===== src/rtl/ripple_deskew_pkg.sv =====
`timescale 1ps/1ps
// Shared defaults, per-bit deskew depth and the aligned result word layout
// for the ripple-carry adder output stage.
package ripple_deskew_pkg;

    localparam int DEF_WIDTH     = 8;
    localparam int DEF_STAGE_LAT = 1;

    // Flops needed on sum[k] so that it lines up with sum[WIDTH-1] and cout.
    function automatic int bit_delay(input int width, input int stage_lat, input int k);
        return stage_lat * (width - 1 - k);
    endfunction

    typedef struct packed {
        logic                 cout;
        logic [DEF_WIDTH-1:0] sum;
    } result_t;

endpackage


===== src/rtl/sync_fifo.sv =====
`timescale 1ps/1ps
// Small ready/valid FIFO with occupancy count; full/empty come from the count,
// and a push that finds no room (and no pop in the same cycle) is reported as dropped.
module sync_fifo #(
    parameter int WIDTH = 9,
    parameter int DEPTH = 4,
    localparam int AW = $clog2(DEPTH),
    localparam int CW = AW + 1
) (
    input  logic             clk,
    input  logic             rst_n,
    input  logic             push,
    input  logic [WIDTH-1:0] push_data,
    input  logic             pop_ready,
    output logic [WIDTH-1:0] head,
    output logic             valid,
    output logic [CW-1:0]    count,
    output logic             full,
    output logic             dropped
);

    logic [WIDTH-1:0] mem [DEPTH];
    logic [AW-1:0]    wr_ptr;
    logic [AW-1:0]    rd_ptr;
    logic             do_pop;
    logic             do_push;

    assign valid   = (count != '0);
    assign full    = (count == CW'(DEPTH));
    assign do_pop  = valid & pop_ready;
    // A full FIFO still accepts a push when the head leaves in the same cycle.
    assign do_push = push & (~full | do_pop);
    assign dropped = push & full & ~do_pop;
    assign head    = mem[rd_ptr];

    always_ff @(posedge clk or negedge rst_n) begin
        if (!rst_n) begin
            wr_ptr <= '0;
            rd_ptr <= '0;
            count  <= '0;
            for (int i = 0; i < DEPTH; i++) begin
                mem[i] <= '0;
            end
        end else begin
            if (do_push) begin
                mem[wr_ptr] <= push_data;
                wr_ptr      <= wr_ptr + 1'b1;
            end
            if (do_pop) begin
                rd_ptr <= rd_ptr + 1'b1;
            end
            if (do_push && !do_pop) begin
                count <= count + 1'b1;
            end else if (do_pop && !do_push) begin
                count <= count - 1'b1;
            end
        end
    end

endmodule


===== src/rtl/ripple_sum_deskew.sv =====
`timescale 1ps/1ps
// Re-aligns the staggered sum bits and cout of the pipelined ripple adder into
// one word, tags it with the delayed launch valid and buffers it for a consumer.
module ripple_sum_deskew
    import ripple_deskew_pkg::*;
#(
    parameter int WIDTH      = DEF_WIDTH,
    parameter int STAGE_LAT  = DEF_STAGE_LAT,
    parameter int FIFO_DEPTH = 4,
    parameter int begin_time = 0,
    parameter int t          = 10,
    localparam int CW        = $clog2(FIFO_DEPTH) + 1
) (
    input  logic             clk,
    input  logic             rst_n,
    input  logic             launch_valid,
    input  logic [WIDTH-1:0] sum,
    input  logic             cout,
    output logic [WIDTH:0]   out_data,
    output logic             out_valid,
    input  logic             out_ready,
    output logic [CW-1:0]    fifo_count,
    output logic             overflow
);

    localparam int L = STAGE_LAT * WIDTH;

    logic [WIDTH-1:0] sum_aligned;
    logic [L-1:0]     tag;
    logic             aligned_valid;
    logic             fifo_full;
    logic             dropped;

    for (genvar k = 0; k < WIDTH; k++) begin : g_bit
        localparam int D = bit_delay(WIDTH, STAGE_LAT, k);
        if (D == 0) begin : g_direct
            assign sum_aligned[k] = sum[k];
        end else begin : g_delay
            logic [D-1:0] dl;
            if (D == 1) begin : g_one
                always_ff @(posedge clk or negedge rst_n) begin
                    if (!rst_n) dl <= '0;
                    else        dl <= sum[k];
                end
            end else begin : g_many
                always_ff @(posedge clk or negedge rst_n) begin
                    if (!rst_n) dl <= '0;
                    else        dl <= {dl[D-2:0], sum[k]};
                end
            end
            assign sum_aligned[k] = dl[D-1];
        end
    end

    // The tag travels the full adder latency so it marks the edge where all bits meet.
    if (L == 1) begin : g_tag_one
        always_ff @(posedge clk or negedge rst_n) begin
            if (!rst_n) tag <= '0;
            else        tag <= launch_valid;
        end
    end else begin : g_tag_many
        always_ff @(posedge clk or negedge rst_n) begin
            if (!rst_n) tag <= '0;
            else        tag <= {tag[L-2:0], launch_valid};
        end
    end
    assign aligned_valid = tag[L-1];

    sync_fifo #(
        .WIDTH (WIDTH + 1),
        .DEPTH (FIFO_DEPTH)
    ) u_fifo (
        .clk       (clk),
        .rst_n     (rst_n),
        .push      (aligned_valid),
        .push_data ({cout, sum_aligned}),
        .pop_ready (out_ready),
        .head      (out_data),
        .valid     (out_valid),
        .count     (fifo_count),
        .full      (fifo_full),
        .dropped   (dropped)
    );

    always_ff @(posedge clk or negedge rst_n) begin
        if (!rst_n)       overflow <= 1'b0;
        else if (dropped) overflow <= 1'b1;
    end

`ifndef SYNTHESIS
    time last_edge;
    bit  seen_edge;

    always @(posedge clk or negedge rst_n) begin
        if (!rst_n) begin
            seen_edge <= 1'b0;
            last_edge <= 0;
        end else begin
            if (seen_edge) begin
                assert ($time - last_edge == time'(t))
                    else $error("clock edge spacing %0t ps, expected %0d ps", $time - last_edge, t);
            end
            if (launch_valid) begin
                assert ($time >= time'(begin_time))
                    else $error("launch_valid at %0t ps precedes begin_time %0d ps", $time, begin_time);
            end
            last_edge <= $time;
            seen_edge <= 1'b1;
        end
    end
`endif

endmodule


===== config.mk =====
export PLATFORM = asap7
export DESIGN_NAME = ripple_sum_deskew
export DESIGN_NICKNAME = d
export VERILOG_FILES = /design/src/rtl/ripple_deskew_pkg.sv /design/src/rtl/sync_fifo.sv /design/src/rtl/ripple_sum_deskew.sv
export SDC_FILE = /design/constraint.sdc
export NUM_CORES = 1
export LEC_CHECK = 0
export BUFFER_PORTS_ARGS = -buffer_cell BUFx4_ASAP7_75t_R
export CAP_MARGIN = 20
export CORE_MARGIN = 2.5
export CORE_UTILIZATION = 50
export CORNER = TC
export DETAILED_ROUTE_END_ITERATION = 10
export PLACE_DENSITY = 0.7
export SLEW_MARGIN = 5
export SYNTH_ARGS = -nofsm -noshare
export SYNTH_HDL_FRONTEND = slang
export SYNTH_HIERARCHICAL = 1
export SYNTH_MINIMUM_KEEP_SIZE = 0
export SYNTH_SLANG_ARGS = --single-unit

===== constraint.sdc =====
# times in ps, capacitances in fF
create_clock -name clk -period 260 [get_ports clk]
set_input_delay 52 -clock clk [delete_from_list [all_inputs] [get_ports clk]]
set_output_delay 52 -clock clk [all_outputs]
set_load 5 [all_outputs]

==> flow_metrics.tcl, run 1 <==
set metrics [dict create \
    final_cell_mix "DFFASRHQNx1, TIEHIx1, INVx1" \
    crit_chain "BUFx3, NAND2x1, OA211x2, AO21x1, BUFx4" \
    gp_routability_congestion 0.534 \
    number_of_remaining_drc_errors 0 \
    critical_path.startpoint_type "register" \
    fp-row-count 36 \
    critical-path-slowest-cell "DFFASRHQNx1" \
    maxClockFrequency_mhz 3100 \
    firstDrtPassIters 4 \
    timing.reg2reg.worst_path_depth 7 \
    grt_first_pass_wirelength_um 1470 \
    run_status "complete, but fails checks" \
    grt-ovfl-total 0 \
    critPathRequiredTime_ps 208 \
    clock_buffer_depth 2 \
    post_synth_and_or_nand_nor_area_fraction_pct 11.8 \
    synth.distinct_cells 28 \
    adder_cell_share_of_the_synthesized_area_pct 0 \
    place.port_buffers 26 \
    finalCritPeriodShare_pct 124 \
    vias 3299 \
    period_needed_ps 323 \
    globalRouteTotalUtil_pct 4.99 \
    cts_root_buf "BUFx2" \
    final_net_count 480 \
    grt_setup_unrepaired "true" \
    placedCellCount 501 \
    static-leakage-power_uw 0.0433 \
    critical-path-max-stage-delay_ps 70 \
    tritoncts_clock_tree "done" \
    slew-limit-headroom_pct 61.0 \
    setup.worst_path.class "register to output port" \
    antennaDiodeCount 0 \
    synth_comb_area_leader "compound AO/OA/AOI/OAI gates" \
    final_hold_viol_count 0 \
    endpoint_kind "output port" \
    maxSlewViolCount 0 \
    detailedPlacementHpwl_um 624 \
    failed_checks "setup timing" \
    num-fill-cells 510 \
    worst_clock_skew_ps 8.27 \
    detail_route.wl_per_cell_um 1.75 \
    utilization_pct 66.5 \
    placeableCoreArea_um2 97.1 \
    finalNonFillerCells 543 \
    h-tree-depth 3 \
    tritoncts_sinks 80 \
    timing.hold.worst.class "input port to asynchronous set/reset pin" \
    floorplan.io_pins 27 \
    grt_max_degree 43 \
    dieHeight_um 15.0 \
    post_route_cells_drive_above_1_share_pct 33.5 \
    synth-compound-area-share_pct 17.9 \
    ant_nets 0 \
    powerDensity_nw_per_um2 24500 \
    xor_xnor_share_of_the_synthesized_area_pct 1.59 \
    worst-path-max-fanout 10 \
    yosys_warnings 33 \
    synth.yosys.seq_area_share_pct 60.2 \
    floorplan.initialDensity_pct 51.9 \
    worst_setup_hold_path_clk_slew_ps 43 \
    irDropWorstVdd_uv 8800 \
    final-setup-viol-count 12 \
    worst_ep_arrival_time_ps 271 \
    synthCells 317 \
    die_x_um 15.0 \
    synth_area_per_cell_um2 0.159 \
    first_global_vias 2911 \
    clk_latency_ps 67 \
    sum_of_routed_wire_length_over_all_layers_um 948 \
    number_of_register_bits_inferred_by_synthesis 80 \
    syn_area_um2 50.4 \
    postLayoutSetupSlackWorst_ps -62.6 \
    drtIter0Drc 59 \
    drt-vias-per-instance 6.08 \
    tightestPinTransition_ps 125 \
    maxCapViolations 0 \
    cts_inserted_buffers 9 \
    areaGrowthSynthToFinish_pct 28.2 \
    die_area_um2 226 \
]
## path summary, 6_finish.rpt
kind | endpoint | slack, ps | startpoint
setup / recovery | out_data[6] | -63 | u_fifo/rd_ptr[0]
hold / removal | u_fifo/count[2] | 2 | rst_n
setup reg to reg | u_fifo/mem[4] | 0.9 | u_fifo/count[1]
hold reg to reg | g_bit[4].g_delay.dl[1] | 38 | g_bit[4].g_delay.dl[0]
max in group asynchronous | u_fifo/mem[16] | 155 | rst_n
min in group clk | g_bit[6].g_delay.dl | 3 | sum[6]
## registers in the layout, indices dropped and copies added, names as in the netlist
register          flops
u_fifo/mem           36
g_bit.g_delay.dl     28
overflow              1
u_fifo/rd_ptr         2
u_fifo/count          3
u_fifo/wr_ptr         2
tag                   8
## synthesized netlist by cell type, drive strengths merged
cell / count / area (um^2)
XNOR2: 5 / 0.802
AO21: 46 / 4.42
BUF: 15 / 1.30
TIEHI: 2 / 0.0875
INV: 64 / 2.93
OA211: 10 / 1.17
OR4: 1 / 0.102
AOI21: 18 / 2.10
AO32: 1 / 0.117
NOR2: 12 / 1.05
AND2: 3 / 0.379
OR2: 2 / 0.262
AND3: 19 / 1.66
DFFASRHQN: 80 / 30.3
NAND2: 10 / 0.933
OR3: 14 / 1.22
OR5: 1 / 0.117
OA21: 12 / 1.22
AND4: 2 / 0.204
## timing repair
item	4_1_cts	5_1_grt
resized for setup	32	15
setup buffers	5	7
hold buffers	9	4
endpoints found under the setup margin	12	28
pin swaps	2	4
cloned	0	3
endpoints found under the hold margin	23	4
## cell families after synthesis
group,Yosys count
simple gates,64
buf+inv,79
flops,80
xor+xnor,5
other cells,2
compound gates,87
## stage by stage
step | instance area [um^2] | setup TNS (ps) | setup slack [ps] | power [uW] | hold slack [ps]
after floorplan | 53.8 | 0 | 6.15 | 1080 | 30.8
after global placement | 59.6 | 0 | 11.8 | 1250 | 46.8
after detailed placement | 59.6 | 0 | 9.42 | 1260 | 47.0
after CTS | 63.0 | -569 | -63.9 | 1530 | 1.46
after global routing | 64.6 | -707 | -73.5 | 1630 | 0.247
final | 64.6 | -580 | -62.6 | 1580 | 2.38
## critical path: cells and delay by family, from the launching register on
family | cells | cell delay (ps)
flops | 1 | 70
buf+inv | 2 | 65
compound gates | 2 | 59
simple gates | 1 | 11
## report_power, final
group,switching [uW],internal (uW)
clock network,126,71.2
registers,67.9,471
logic,382,462
## metal layers
layer  up-vias  wire [um]  GRT usage, %
M7           -          0             0
M6           0          0             0
M5           0         23          1.55
M4          24         89          1.55
M3         169        476          9.78
M2        1872        358          11.4
M1        1234          -             -
## area by class of cell
type | count | area [um^2] | share of cell area, %
clock buffer | 11 | 1.04 | 1.60
clock inverter | 4 | 0.335 | 0.519
inverter | 64 | 2.96 | 4.58
multi-input combinational | 157 | 15.9 | 24.7
sequential | 80 | 30.3 | 46.9
tap | 72 | 2.10 | 3.25
tie | 80 | 3.50 | 5.42
timing repair buffer | 75 | 8.43 | 13.0
(Power assumes the default switching activity.)
==> run 2: changes to the inputs <==
--- a/config.mk
+++ b/config.mk
@@ -12,6 +12,7 @@
 export CORNER = TC
 export DETAILED_ROUTE_END_ITERATION = 10
 export PLACE_DENSITY = 0.7
+export RECOVER_POWER = 100
 export SLEW_MARGIN = 5
 export SYNTH_ARGS = -nofsm -noshare
 export SYNTH_HDL_FRONTEND = slang
==> run 2 against run 1 <==
Effect of this change:
- the flow still finishes with violations (setup timing)
- sequential power is essentially flat
- count of clock-buffer cells in the layout is the same
- register-to-register slack lost 17 ps
- clock power is essentially flat
- die area is the same
- largest cell class unchanged
==> flow_metrics.tcl, run 2 (synthesis gave the netlist of run 1 again) <==
set metrics [dict create \
    first_global_vias 2911 \
    post_route_cells_drive_above_1_share_pct 33.3 \
    dieHeight_um 15.0 \
    worst_clock_skew_ps 7.86 \
    irDropWorstVdd_uv 8790 \
    final-setup-viol-count 45 \
    cts_root_buf "BUFx2" \
    dpl-instance-area_um2 59.6 \
    timing.hold.worst.class "input port to register" \
    postLayoutSetupSlackWorst_ps -63.7 \
    seqCellArea_um2 30.3 \
    slew-limit-headroom_pct 37.6 \
    vias 3286 \
    setup.worst_path.class "register to output port" \
    final_cell_mix "DFFASRHQNx1, TIEHIx1, INVx1" \
    finalCritPeriodShare_pct 125 \
    powerDensity_nw_per_um2 24400 \
    failed_checks "setup timing" \
    cts_inserted_buffers 9 \
    die_x_um 15.0 \
    floorplan.io_pins 27 \
    gp_routability_congestion 0.534 \
    worst_setup_hold_path_clk_slew_ps 40 \
    grt-ovfl-total 0 \
    placeableCoreArea_um2 97.1 \
    grt_max_degree 43 \
    multi_input_comb_area_um2 15.9 \
    placedCellCount 501 \
    maxCapViolations 0 \
    clkPwrFrac_pct 12.6 \
    final_net_count 480 \
    grt_first_pass_wirelength_um 1470 \
    maxSlewViolCount 0 \
    detail_route.wl_per_cell_um 1.74 \
    critical_path.startpoint_type "register" \
    grt_setup_unrepaired "true" \
    power.switching_uw 574 \
    tritoncts_sinks 80 \
    critPathRequiredTime_ps 208 \
    ant_nets 0 \
    place.port_buffers 26 \
    power_frac_seq_pct 34.4 \
    drt-vias-per-instance 6.05 \
    final_hold_viol_count 0 \
    top_regs "u_fifo/mem: 36 flops, g_bit.g_delay.dl: 28 flops, tag: 8 flops" \
    num-fill-cells 520 \
    combinationalPowerShare_pct 53.1 \
    tritoncts_clock_tree "done" \
    worst-path-max-fanout 10 \
    worst_ep_arrival_time_ps 272 \
    h-tree-depth 3 \
    tns_ps -798 \
    antennaDiodeCount 0 \
    clock_buffer_depth 2 \
    largest_register_ffs 36 \
    maxClockFrequency_mhz 3090 \
    areaGrowthSynthToFinish_pct 27.3 \
    drt-m2-wl_um 356 \
    largest_register_by_flop_count "u_fifo/mem" \
    finalNonFillerCells 543 \
    run_status "complete, but fails checks" \
    endpoint_kind "output port" \
    period_needed_ps 324 \
    firstDrtPassIters 4 \
    number_of_remaining_drc_errors 0 \
    globalRouteTotalUtil_pct 4.99 \
    fp-row-count 36 \
    clk_latency_ps 67 \
    floorplan.initialDensity_pct 51.9 \
    static-leakage-power_uw 0.0422 \
    intPower_uw 994 \
    sum_of_routed_wire_length_over_all_layers_um 945 \
    routed_wire_length_on_m3_um 472 \
    detailedPlacementHpwl_um 624 \
    postLayoutCellArea_um2 64.2 \
    tightestPinTransition_ps 200 \
    drtIter0Drc 93 \
    dr.max_layer_used "M5" \
    dr_wl_m4_um 94 \
    power.share.switching_pct 36.6 \
    die_area_um2 226 \
]
==> run 2: changes by cell type in the layout (fill, tap and decap cells not counted) <==
cell and change:
OR4x1 +1, BUFx6f -4, BUFx4 -1, BUFx2 +12
BUFx3 -7, OR4x2 -1
==> run 2: worst max-delay path: stages (launching register included) <==
cell,delay (ps)
DFFASRHQNx1,71
BUFx3,34
NAND2x1,11
OA211x2,35
AO21x1,23
BUFx4,31
==> run 2: final cells by class <==
type / count / share of cell area, %
Clock buffer: 11 / 1.61
Inverter: 64 / 4.61
Multi-Input combinational cell: 157 / 24.8
Tap cell: 72 / 3.27
Tie cell: 80 / 5.45
Sequential cell: 80 / 47.3
Clock inverter: 4 / 0.522
Timing Repair Buffer: 75 / 12.5
==> run 2: power groups by stage <==
stage	Combinational [uW]	Clock (uW)	Sequential, uW
final	832	197	539
after global routing	866	209	545
after CTS	789	198	539
after detailed placement	707	0	551
after global placement	702	0	550
after floorplan	528	0	549
==> run 2: layer usage <==
layer / track usage (%) / vias to the layer above
M1: - / 1234
M2: 11.4 / 1859
M3: 9.78 / 169
M4: 1.55 / 24
M5: 1.55 / 0
M6: 0 / 0
M7: 0 / -
==> run 2: worst paths after layout <==
check | startpoint | to | slack [ps] | cells after the start
max in group asynchronous | rst_n | u_fifo/mem[11] | 97 | 3
hold / removal | sum[6] | g_bit[6].g_delay.dl | 3 | 2
hold reg to reg | g_bit[4].g_delay.dl[0] | g_bit[4].g_delay.dl[1] | 38 | 1
min in group asynchronous | rst_n | u_fifo/count[2] | 20 | 2
setup reg to reg | u_fifo/count[1] | u_fifo/mem[6] | -16 | 7
setup / recovery | u_fifo/rd_ptr[0] | out_data[6] | -64 | 5
==> run 2: what timing repair did <==
item,in CTS,in global routing
setup buffers,5,7
endpoints found under the setup margin,12,28
pin swaps,2,4
endpoints found under the hold margin,23,4
resized for setup,32,15
hold buffers,9,4
cloned,0,3
==> run 2: through the flow <==
| stage | hold slack (ps) | total power [uW] | util, % | setup WS (ps) |
|---|---|---|---|---|
| after floorplan | 30.8 | 1080 | - | 6.15 |
| after global placement | 46.8 | 1250 | 61.4 | 11.8 |
| after detailed placement | 47.0 | 1260 | 61.4 | 9.42 |
| after CTS | 1.46 | 1530 | 64.9 | -63.9 |
| after global routing | 0.247 | 1620 | 66.1 | -73.5 |
| final | 2.89 | 1570 | 66.1 | -63.7 |
